**config.mk**
```make
export PLATFORM = asap7
export DESIGN_NAME = pill_fill_ctrl
export DESIGN_NICKNAME = d
export VERILOG_FILES = /design/src/rtl/pill_fill_pkg.sv /design/src/rtl/pill_fill_ctrl_bcd_counter.sv /design/src/rtl/pill_fill_ctrl.sv
export SDC_FILE = /design/constraint.sdc
export NUM_CORES = 1
export LEC_CHECK = 0
export ABC_AREA = 1
export BUFFER_PORTS_ARGS = -buffer_cell BUFx3_ASAP7_75t_R
export CORE_MARGIN = 1
export CORE_UTILIZATION = 63
export CORNER = TC
export CTS_BUF_LIST = BUFx16f_ASAP7_75t_R
export CTS_CLUSTER_SIZE = 16
export DETAILED_ROUTE_END_ITERATION = 10
export GPL_TIMING_DRIVEN = 0
export PLACE_DENSITY = 0.9
export SYNTH_ARGS = -nofsm -noshare
export SYNTH_HDL_FRONTEND = slang
export SYNTH_HIERARCHICAL = 1
export SYNTH_MINIMUM_KEEP_SIZE = 0
export SYNTH_SLANG_ARGS = --single-unit
```
**constraint.sdc**
```tcl
# times in ps, capacitances in fF
create_clock -name clk_1khz -period 780 [get_ports clk_1khz]
set_clock_uncertainty 5 [all_clocks]
set_input_delay 0 -clock clk_1khz [delete_from_list [all_inputs] [get_ports clk_1khz]]
set_output_delay 0 -clock clk_1khz [all_outputs]
set_load 5 [all_outputs]
```
**src/rtl/pill_fill_pkg.sv**
```systemverilog
// Shared codes for the pill-counting bottling controller: state codes,
// beeper modes and error causes.
package pill_fill_pkg;

  typedef enum logic [2:0] {
    ST_SETTING   = 3'd0,
    ST_RUNNING   = 3'd1,
    ST_SWITCHING = 3'd2,
    ST_DONE      = 3'd3,
    ST_ERROR     = 3'd4,
    ST_FATAL     = 3'd5
  } state_t;

  localparam logic [1:0] BEEP_OFF  = 2'd0;
  localparam logic [1:0] BEEP_CONT = 2'd1;
  localparam logic [1:0] BEEP_SLOW = 2'd2;
  localparam logic [1:0] BEEP_FAST = 2'd3;

  localparam logic CAUSE_HOPPER   = 1'b0;
  localparam logic CAUSE_CONVEYOR = 1'b1;

  function automatic logic [1:0] beep_for(input state_t s);
    case (s)
      ST_DONE:  return BEEP_CONT;
      ST_ERROR: return BEEP_SLOW;
      ST_FATAL: return BEEP_FAST;
      default:  return BEEP_OFF;
    endcase
  endfunction

endpackage

```
**src/rtl/pill_fill_ctrl_bcd_counter.sv**
```systemverilog
// Multi-digit BCD up-counter with synchronous clear and an all-digit compare
// against a target, either on the current value or on the incremented value.
module bcd_counter
  import pill_fill_pkg::*;
#(
  parameter int unsigned DIGITS    = 3,
  parameter bit          LOOKAHEAD = 1'b0
) (
  input  logic                  clk_1khz,
  input  logic                  clr,
  input  logic                  sclr,
  input  logic                  inc,
  input  logic [4*DIGITS-1:0]   target,
  output logic [4*DIGITS-1:0]   count,
  output logic                  eq
);

  logic [4*DIGITS-1:0] nxt;
  logic                carry;

  always_comb begin
    nxt   = count;
    carry = 1'b1;
    for (int unsigned i = 0; i < DIGITS; i++) begin
      if (carry) begin
        if (count[4*i +: 4] >= 4'd9) begin
          nxt[4*i +: 4] = 4'd0;
        end else begin
          nxt[4*i +: 4] = count[4*i +: 4] + 4'd1;
          carry         = 1'b0;
        end
      end
    end
    eq = (LOOKAHEAD ? nxt : count) == target;
  end

  always_ff @(posedge clk_1khz or posedge clr) begin
    if (clr) begin
      count <= '0;
    end else if (sclr) begin
      count <= '0;
    end else if (inc) begin
      count <= nxt;
    end
  end

endmodule

```
**src/rtl/pill_fill_ctrl.sv**
```systemverilog
// Bottling controller: counts synchronised hopper pulses into bottles, sequences
// conveyor changeover and supervises hopper starvation / conveyor stall.
module pill_fill_ctrl
  import pill_fill_pkg::*;
#(
  parameter int unsigned PILL_DIGITS   = 3,
  parameter int unsigned BOTTLE_DIGITS = 2,
  parameter int unsigned TICK_DIV      = 1000,
  parameter int unsigned SWITCH_SEC    = 2,
  parameter int unsigned HOPPER_SEC    = 3
) (
  input  logic                       clk_1khz,
  input  logic                       clr,
  input  logic                       estop,
  input  logic                       start,
  input  logic                       ack,
  input  logic                       pill_in,
  input  logic                       conveyor_ok,
  input  logic [4*PILL_DIGITS-1:0]   set_pills,
  input  logic [4*BOTTLE_DIGITS-1:0] set_bottles,
  output logic [2:0]                 state,
  output logic                       err_cause,
  output logic [4*PILL_DIGITS-1:0]   now_pills,
  output logic [4*BOTTLE_DIGITS-1:0] now_bottles,
  output logic                       bottle_done,
  output logic                       start_rej,
  output logic [1:0]                 beep_mode
);

  localparam int unsigned TMAX = (SWITCH_SEC > HOPPER_SEC) ? SWITCH_SEC : HOPPER_SEC;
  localparam int unsigned TW   = $clog2(TMAX + 1);
  localparam int unsigned DW   = (TICK_DIV > 1) ? $clog2(TICK_DIV) : 1;
  localparam logic [DW-1:0] DIV_LAST = DW'(TICK_DIV - 1);
  localparam logic [TW-1:0] SW_LOAD  = TW'(SWITCH_SEC);
  localparam logic [TW-1:0] HOP_LOAD = TW'(HOPPER_SEC);

  state_t        st, st_nxt;
  logic          pill_s1, pill_s2, pill_s3, pill_edge;
  logic [DW-1:0] div;
  logic          tick;
  logic [TW-1:0] hop_tmr, sw_tmr;
  logic          hop_exp, sw_exp;
  logic          hop_load, sw_load;
  logic          pill_clr, pill_inc, pill_eq;
  logic          bot_clr, bot_inc, bot_last;
  logic          cause_nxt, done_nxt, rej_nxt;
  logic          cfg_ok;

  assign state     = st;
  assign pill_edge = pill_s2 & ~pill_s3;
  assign tick      = (div == DIV_LAST);
  assign hop_exp   = tick && (hop_tmr == '0);
  assign sw_exp    = tick && (sw_tmr == '0);

  bcd_counter #(.DIGITS(PILL_DIGITS), .LOOKAHEAD(1'b0)) u_pills (
    .clk_1khz (clk_1khz),
    .clr      (clr),
    .sclr     (pill_clr),
    .inc      (pill_inc),
    .target   (set_pills),
    .count    (now_pills),
    .eq       (pill_eq)
  );

  // Compares the would-be count so the last bottle is known in the completing cycle.
  bcd_counter #(.DIGITS(BOTTLE_DIGITS), .LOOKAHEAD(1'b1)) u_bottles (
    .clk_1khz (clk_1khz),
    .clr      (clr),
    .sclr     (bot_clr),
    .inc      (bot_inc),
    .target   (set_bottles),
    .count    (now_bottles),
    .eq       (bot_last)
  );

  always_comb begin
    cfg_ok = (set_pills != '0) && (set_bottles != '0);
    for (int unsigned i = 0; i < PILL_DIGITS; i++)
      if (set_pills[4*i +: 4] > 4'd9) cfg_ok = 1'b0;
    for (int unsigned i = 0; i < BOTTLE_DIGITS; i++)
      if (set_bottles[4*i +: 4] > 4'd9) cfg_ok = 1'b0;
  end

  always_comb begin
    st_nxt    = st;
    pill_clr  = 1'b0;
    pill_inc  = 1'b0;
    bot_clr   = 1'b0;
    bot_inc   = 1'b0;
    hop_load  = 1'b0;
    sw_load   = 1'b0;
    cause_nxt = err_cause;
    done_nxt  = 1'b0;
    rej_nxt   = 1'b0;
    if (estop) begin
      st_nxt = ST_FATAL;
    end else begin
      case (st)
        ST_SETTING: begin
          if (start) begin
            if (cfg_ok) begin
              st_nxt   = ST_RUNNING;
              pill_clr = 1'b1;
              bot_clr  = 1'b1;
              hop_load = 1'b1;
            end else begin
              rej_nxt = 1'b1;
            end
          end
        end
        ST_RUNNING: begin
          if (pill_eq) begin
            done_nxt = 1'b1;
            bot_inc  = 1'b1;
            if (bot_last) begin
              st_nxt = ST_DONE;
            end else begin
              st_nxt   = ST_SWITCHING;
              pill_clr = 1'b1;
              sw_load  = 1'b1;
            end
          end else if (pill_edge) begin
            pill_inc = 1'b1;
            hop_load = 1'b1;
          end else if (hop_exp) begin
            st_nxt    = ST_ERROR;
            cause_nxt = CAUSE_HOPPER;
          end
        end
        ST_SWITCHING: begin
          if (sw_exp) begin
            if (conveyor_ok) begin
              st_nxt   = ST_RUNNING;
              hop_load = 1'b1;
            end else begin
              st_nxt    = ST_ERROR;
              cause_nxt = CAUSE_CONVEYOR;
            end
          end
        end
        ST_ERROR: begin
          if (err_cause == CAUSE_HOPPER) begin
            if (pill_edge) begin
              st_nxt   = ST_RUNNING;
              pill_inc = 1'b1;
              hop_load = 1'b1;
            end
          end else if (conveyor_ok) begin
            st_nxt   = ST_RUNNING;
            hop_load = 1'b1;
          end
        end
        ST_DONE:  if (ack) st_nxt = ST_SETTING;
        ST_FATAL: if (ack) st_nxt = ST_SETTING;
        default:  st_nxt = ST_SETTING;
      endcase
    end
  end

  always_ff @(posedge clk_1khz or posedge clr) begin
    if (clr) begin
      st          <= ST_SETTING;
      err_cause   <= CAUSE_HOPPER;
      bottle_done <= 1'b0;
      start_rej   <= 1'b0;
      beep_mode   <= BEEP_OFF;
      pill_s1     <= 1'b0;
      pill_s2     <= 1'b0;
      pill_s3     <= 1'b0;
      div         <= '0;
      hop_tmr     <= '0;
      sw_tmr      <= '0;
    end else begin
      st          <= st_nxt;
      err_cause   <= cause_nxt;
      bottle_done <= done_nxt;
      start_rej   <= rej_nxt;
      beep_mode   <= beep_for(st_nxt);
      pill_s1     <= pill_in;
      pill_s2     <= pill_s1;
      pill_s3     <= pill_s2;
      div         <= tick ? '0 : div + 1'b1;
      if (hop_load)                     hop_tmr <= HOP_LOAD;
      else if (tick && hop_tmr != '0)   hop_tmr <= hop_tmr - 1'b1;
      if (sw_load)                      sw_tmr  <= SW_LOAD;
      else if (tick && sw_tmr != '0)    sw_tmr  <= sw_tmr - 1'b1;
    end
  end

endmodule

```
==> run metrics, run 1 <==
outcome completed; Design Area, Final roughly 61 um2; crit-path max cell delay 82 ps; post-synthesis instance total 388; Port Buffers 53; Starting DRT DRC Count between 40 and 50; Synth Register Bits 44; power per cell area 3810 nW/um2; final setup TNS 0 ps; CTS sink count 44; layout cell share with drive strength beyond 1 0.299; Clock Latency Late Sink 41 ps; Max Clk Rate roughly 2200 MHz; Starting Density 0.658; ys async rst share 1.00; Worst-Margin Slew 194 ps; CTS tree built; setup violators final 0; final core utilization 0.799; WHS Path Cells 5; Hold Path Class in2reg; number of distinct library cells after synthesis 38; critical path arrival 470 ps; Detailed Route WL 883 um; Critical Path RT 798 ps; via count roughly 3500; DRT Pass-1 Iters 3; Layout Nets 525; final hold violations 0; RePlAce Congestion approximately 0.55; VDD IR-drop max 0.00258 V; area delta synth->final 21.4%; Final Max Slew Viols 0; Critical Path Start Type register; Max Cap Violations 0; Bufs on Longest Clock Path 2; worst-path fanout max 7; synthesized area per cell 0.131 um2; fin crit period 452 ps; post-DP HPWL 707 um; Core Box Area between 70 and 80 um2; CP cell instances AND2x4 -> AOI21x1 -> NOR2x1 -> AOI21x1 -> XNOR2x1 -> NOR3x1 -> INVx1 -> AO21x1 -> BUFx2 -> NOR2x1 -> NOR2x1 -> NAND2x1 -> NOR2x1 -> OA21x2; Clock transition at path regs 12 ps; IO Pins between 50 and 60; Root Driver BUFx16f; post-route ant nets 0; drt via density 6.29; row cnt 32; pin count of the biggest net entering global routing 25; chip height 11.0 um; Die Footprint around 120 um2; Fin Hold WS between 2 and 3 ps; H-Tree Depth 2; Tcrit/Tclk final 0.580; most frequent CP cell NOR2x1; RSZ-0062 raised after global routing false; Top FF cell, synth DFFASRHQNx1; leakage 50.6 nW; DRC viols 0; Ant. Diodes 0; Cell Area, Synth 50.7 um2; first-pass GRT wire length 1520 um; post-place instance area a little under 60 um2; sequential-to-total area share from yosys stat 0.329; post-CTS setup buffer count 0; Tot GR Track Use 0.0951; GRT Residual Overflow 0; Die W 11.0 um; wire per inst around 1.6 um; slowest library cell on the worst path DFFASRHQNx1; Ys Warns 34; FF-to-FF path depth 14; critical path class reg2reg; vias in the first global route 3379; Num CTS Buffers 5; Setup crit end kind register; worst relative slew slack 0.393
[synth_stat cells, types with 8 or more instances]
cell type	count	area share
BUFx2	8	0.012
DFFASRHQNx1	44	0.33
AND3x1	12	0.021
AOI21x1	26	0.060
OAI21x1	34	0.078
NOR2x1	42	0.073
OA21x2	8	0.016
NAND2x1	53	0.092
AND2x2	8	0.014
NAND3x1	11	0.035
XNOR2x2	13	0.041
INVx1	53	0.046
XOR2x2	10	0.032
[final cells by class]
cell class / count / area, um2
Buffer: 16 / 1.55
Clock buffer: 5 / 1.60
Clock inverter: 3 / 0.277
Fill cell: 373 / 15.5
Inverter: 64 / 3.08
Multi-Input combinational cell: 261 / 29.2
Sequential cell: 44 / 16.7
Tap cell: 64 / 1.87
Tie cell: 44 / 1.92
Timing Repair Buffer: 62 / 5.29
[per-layer routing]
| metal | wire (um) | global-route usage | vias up |
|---|---|---|---|
| M7 | 0 | 0 | - |
| M6 | 0 | 0 | 0 |
| M5 | 28 | 0.0248 | 0 |
| M4 | 79 | 0.0256 | 39 |
| M3 | 466 | 0.202 | 184 |
| M2 | 308 | 0.208 | 1921 |
| M1 | - | - | 1396 |
[sequential cells by signal, indices dropped and copies added, names as in the netlist]
signal / cells
beep_mode: 2
bottle_done: 1
div: 10
err_cause: 1
hop_tmr: 2
pill_s1: 1
pill_s2: 1
pill_s3: 1
start_rej: 1
state: 2
sw_tmr: 2
u_bottles/count: 8
u_pills/count: 12
[logic make-up after synthesis]
group | after synthesis | synth area share
AND/OR/NAND/NOR | 149 | 0.298
AO/OA/AOI/OAI | 87 | 0.199
buffers and inverters | 80 | 0.0912
flip-flops | 44 | 0.329
XOR/XNOR | 25 | 0.0797
other | 3 | 0.00259
[where the power goes]
group	internal, mW	total (mW)	switching (mW)
registers	0.0559	0.0618	0.00583
logic	0.0427	0.0969	0.0542
clock network	0.0464	0.0755	0.0291
total	0.145	0.234	0.0891
[placed cells by master, fill, tap and decap left out]
| master | n |
|---|---|
| AND2x2 | 8 |
| AND2x4 | 2 |
| AND3x1 | 12 |
| AND3x4 | 1 |
| AND4x1 | 1 |
| AO21x1 | 7 |
| AO22x1 | 2 |
| AO32x1 | 4 |
| AOI211x1 | 3 |
| AOI21x1 | 26 |
| BUFx16f | 5 |
| BUFx2 | 17 |
| BUFx3 | 56 |
| BUFx4f | 1 |
| BUFx6f | 4 |
| DFFASRHQNx1 | 44 |
| INVx1 | 53 |
| INVx2 | 7 |
| INVx3 | 3 |
| INVx4 | 2 |
| INVx6 | 2 |
| NAND2x1 | 53 |
| NAND2x2 | 3 |
| NAND3x1 | 11 |
| NAND3x2 | 1 |
| NOR2x1 | 42 |
| NOR2x2 | 5 |
| NOR3x1 | 4 |
| OA211x2 | 1 |
| OA21x2 | 8 |
| OAI21x1 | 34 |
| OAI22x1 | 2 |
| OR3x1 | 2 |
| OR4x1 | 4 |
| TIEHIx1 | 44 |
| XNOR2x1 | 1 |
| XNOR2x2 | 13 |
| XOR2x1 | 1 |
| XOR2x2 | 10 |
[path summary, 6_finish.rpt]
kind / slack [ps] / start / endpoint
worst max-delay path: 328 / u_bottles/count[1] / u_pills/count[3]
worst min-delay path: 3 / conveyor_ok / state[0]
worst min register to register: 45 / pill_s1 / pill_s2
min in group asynchronous: 7 / clr / u_bottles/count[2]
worst max register to register: 328 / u_bottles/count[1] / u_pills/count[3]
max in group asynchronous: 716 / clr / sw_tmr[1]
[timing repair]
action | in CTS | in global routing
hold buffers | 9 | 0
resized for setup | 0 | 0
endpoints found under the hold margin | 25 | 0
[metrics by stage]
step | setup slack (ps) | cells | power, mW
finish | 328 | 563 | 0.234
global route | 305 | 563 | 0.241
CTS | 330 | 563 | 0.235
detailed placement | 327 | 546 | 0.159
global placement | 329 | 546 | 0.158
floorplan | 353 | 429 | 0.139
[critical path, delay by kind of cell (launching register included)]
family                    cells  cell delay (ps)
xor gates and xnor gates      1               28
and+or+nand+nor               7              153
AOI/OAI and AO/OA             4              113
DFF                           1               82
buffers and inverters         2               50
No activity file was read; power rests on OpenSTA's default activity.
==> inputs of run 2 (changes only) <==
--- a/config.mk
+++ b/config.mk
@@ -8,13 +8,13 @@
 export ABC_AREA = 1
 export BUFFER_PORTS_ARGS = -buffer_cell BUFx3_ASAP7_75t_R
 export CORE_MARGIN = 1
-export CORE_UTILIZATION = 63
+export CORE_UTILIZATION = 53
 export CORNER = TC
 export CTS_BUF_LIST = BUFx16f_ASAP7_75t_R
 export CTS_CLUSTER_SIZE = 16
 export DETAILED_ROUTE_END_ITERATION = 10
 export GPL_TIMING_DRIVEN = 0
-export PLACE_DENSITY = 0.9
+export PLACE_DENSITY = 0.81
 export SYNTH_ARGS = -nofsm -noshare
 export SYNTH_HDL_FRONTEND = slang
 export SYNTH_HIERARCHICAL = 1
==> constraint.sdc (replaced) <==
# times in ps, capacitances in fF
create_clock -name clk_1khz -period 360 [get_ports clk_1khz]
set_clock_uncertainty 5 [all_clocks]
set_input_delay 0 -clock clk_1khz [delete_from_list [all_inputs] [get_ports clk_1khz]]
set_output_delay 0 -clock clk_1khz [all_outputs]
set_load 5 [all_outputs]
==> run 2 against run 1 <==
Against the previous run:
- the flow now finishes with violations (setup timing)
- via count increased by 2.9%
- final cell count rose by 4.1%
- sequential power rose by 120%
- worst setup slack got worse by 370 ps
- first-iteration DRC count increased by 48%
- combinational power grew 120%
- sequential share of layout area decreased by 0.96 points
- register-to-register slack got worse by 370 ps
- power is 110% higher
- largest cell class unchanged
==> run metrics, run 2 (synthesis gave the netlist of run 1 again) <==
Starting Density 0.552 (-0.107); Root Driver BUFx16f; RSZ-0062 raised after global routing true; row cnt 35 (+9.4%); DR WL M4 75 um (-5.1%); commonest non-fill, non-tap cell in the layout BUFx3; most frequent cells in the layout BUFx3 (69), INVx1 (53), NAND2x1 (51), DFFASRHQNx1 (44), TIEHIx1 (44); worst relative slew slack 0.375 (-0.0183); Hold Path Class in2reg; Clock transition at path regs 12 ps (about the same); post-route ant nets 0 (unchanged); Final Max Slew Viols 0 (unchanged); R2R Setup Slk -42 ps (-370 ps); DRT Pass-1 Iters 3 (unchanged); worst-path fanout max 7 (unchanged); critical path arrival 421 ps (-50 ps); CP startpoint u_bottles/count[1]; chip height 11.8 um (+7.4%); Die Footprint 139 um2 (+15%); outcome complete, but fails checks; post-DP HPWL 726 um (+2.6%); layout cell share with drive strength beyond 1 0.329 (+0.0309); Starting DRT DRC Count 68 (+48%); CTS sink count 44 (unchanged); Biggest register u_pills/count; WHS Path Cells 4 (-1); area delta synth->final 25.8%; Max Cap Violations 0 (unchanged); Critical Path RT 378 ps (-420 ps); vias in the first global route 3555 (+5.2%); Core Box Area 91.9 um2 (+19%); Num CTS Buffers 5 (unchanged); Critical Path Start Type register; Detailed Route WL 943 um (+6.8%); Bufs on Longest Clock Path 2 (unchanged); Ant. Diodes 0 (unchanged); WHS Endpoint state[1]; DRT M2 WL 326 um (+5.8%); wire per inst 1.61 um (+2.6%); DP Worst Slack -86.2 ps (-413 ps); Worst Hold Launch ack; RePlAce Congestion 0.543 (-1.5%); setup violators final 13 (+13); Port Buffers 53 (unchanged); Tot GR Track Use 0.0873 (-0.00777); H-Tree Depth 2 (unchanged); violated checks setup timing; leakage 56.0 nW (+11%); # fillers 472 (+27%); fin crit period 402 ps (-49.7 ps); Max Clk Rate 2480 MHz (+12%); critical path class reg2reg; Die W 11.8 um (+7.4%); GRT Residual Overflow 0 (unchanged); setup ws final -42.5 ps (-370 ps); DRC viols 0 (unchanged); reg2reg start u_bottles/count[1]; FF-to-FF path depth 16 (+2); final hold violations 0 (unchanged); Largest regs u_pills/count: 12 flops, div: 10 flops, u_bottles/count: 8 flops; Clock Latency Late Sink 41 ps (about the same); wire length on M3 501 um (+7.5%); post-place instance area 59.2 um2 (+0.32%); VDD IR-drop max 0.00341 V (+32%); Layout Nets 542 (+3.2%); pin count of the biggest net entering global routing 25 (unchanged); via count 3642 (+2.9%); reg2reg end u_pills/count[3]; CTS tree built; Tcrit/Tclk final 1.12 (+0.538); first-pass GRT wire length 1600 um (+4.8%); Setup crit end kind register; number of flip-flops in the largest register 12 (unchanged); Design Area, Final 63.8 um2 (+3.7%); drt via density 6.22 (-1.2%); Pwr Total 0.503 mW (+110%); IO Pins 55 (unchanged); power per cell area 7900 nW/um2 (+110%); Worst-Margin Slew 200 ps (+5.84 ps)
==> run 2: worst max-delay path by stage <==
stage	end	slack, ps	cells past startpoint
floorplan	u_pills/count[3]	-56	15
global placement	u_pills/count[9]	-81	13
detailed placement	u_pills/count[9]	-86	13
CTS	u_pills/count[3]	-41	17
global route	u_pills/count[3]	-55	17
finish	u_pills/count[3]	-42	16
==> run 2: critical path, stage by stage, from the launching register on <==
cell         delay (ps)
DFFASRHQNx1          72
BUFx3                29
AND2x4               20
AOI21x1              13
BUFx6f               24
NOR2x2               11
AOI21x1              21
XNOR2x1              28
NOR3x1               20
INVx2                12
AO21x1               21
BUFx6f               20
NOR2x2                9
NOR2x1               15
NAND2x1              18
NOR2x1               19
OA21x2               23
==> run 2: report_power, final <==
part / total, mW / switching, mW / internal (mW)
combinational: 0.213 / 0.119 / 0.0942
sequential: 0.134 / 0.0126 / 0.121
clock: 0.156 / 0.0583 / 0.0982
==> run 2: through the flow <==
stage	std cells	TNS, ps	hold WS (ps)	util
CTS	586	-408	0.210	0.693
global route	586	-617	1.53	0.694
finish	586	-456	1.05	0.694
floorplan	429	-538	-15.4	-
detailed placement	552	-903	-0.793	0.644
global placement	552	-848	-0.814	0.644
==> run 2: cell type report <==
class	count	area, um2	area share
Sequential cell	44	16.7	0.262
Inverter	64	3.09	0.0485
Multi-Input combinational cell	261	29.5	0.462
Clock buffer	5	1.60	0.0252
Buffer	16	1.62	0.0254
Clock inverter	3	0.175	0.00274
Timing Repair Buffer	79	7.16	0.112
Tie cell	44	1.92	0.0302
Tap cell	70	2.04	0.0320
==> run 2: layer usage <==
layer | global-route usage | share of wire | vias to the layer above
M4 | 0.0178 | 0.080 | 41
M2 | 0.186 | 0.35 | 1964
M1 | - | - | 1429
M7 | 0 | 0 | -
M5 | 0.0248 | 0.042 | 0
M3 | 0.194 | 0.53 | 208
M6 | 0 | 0 | 0
==> run 2: what timing repair did <==
item,in CTS,in global routing
setup buffers,18,0
hold endpoints to repair,24,0
pin swaps,18,4
gates resized for setup,7,2
hold buffers,7,0
setup endpoints to repair,13,14
gates cloned,1,0
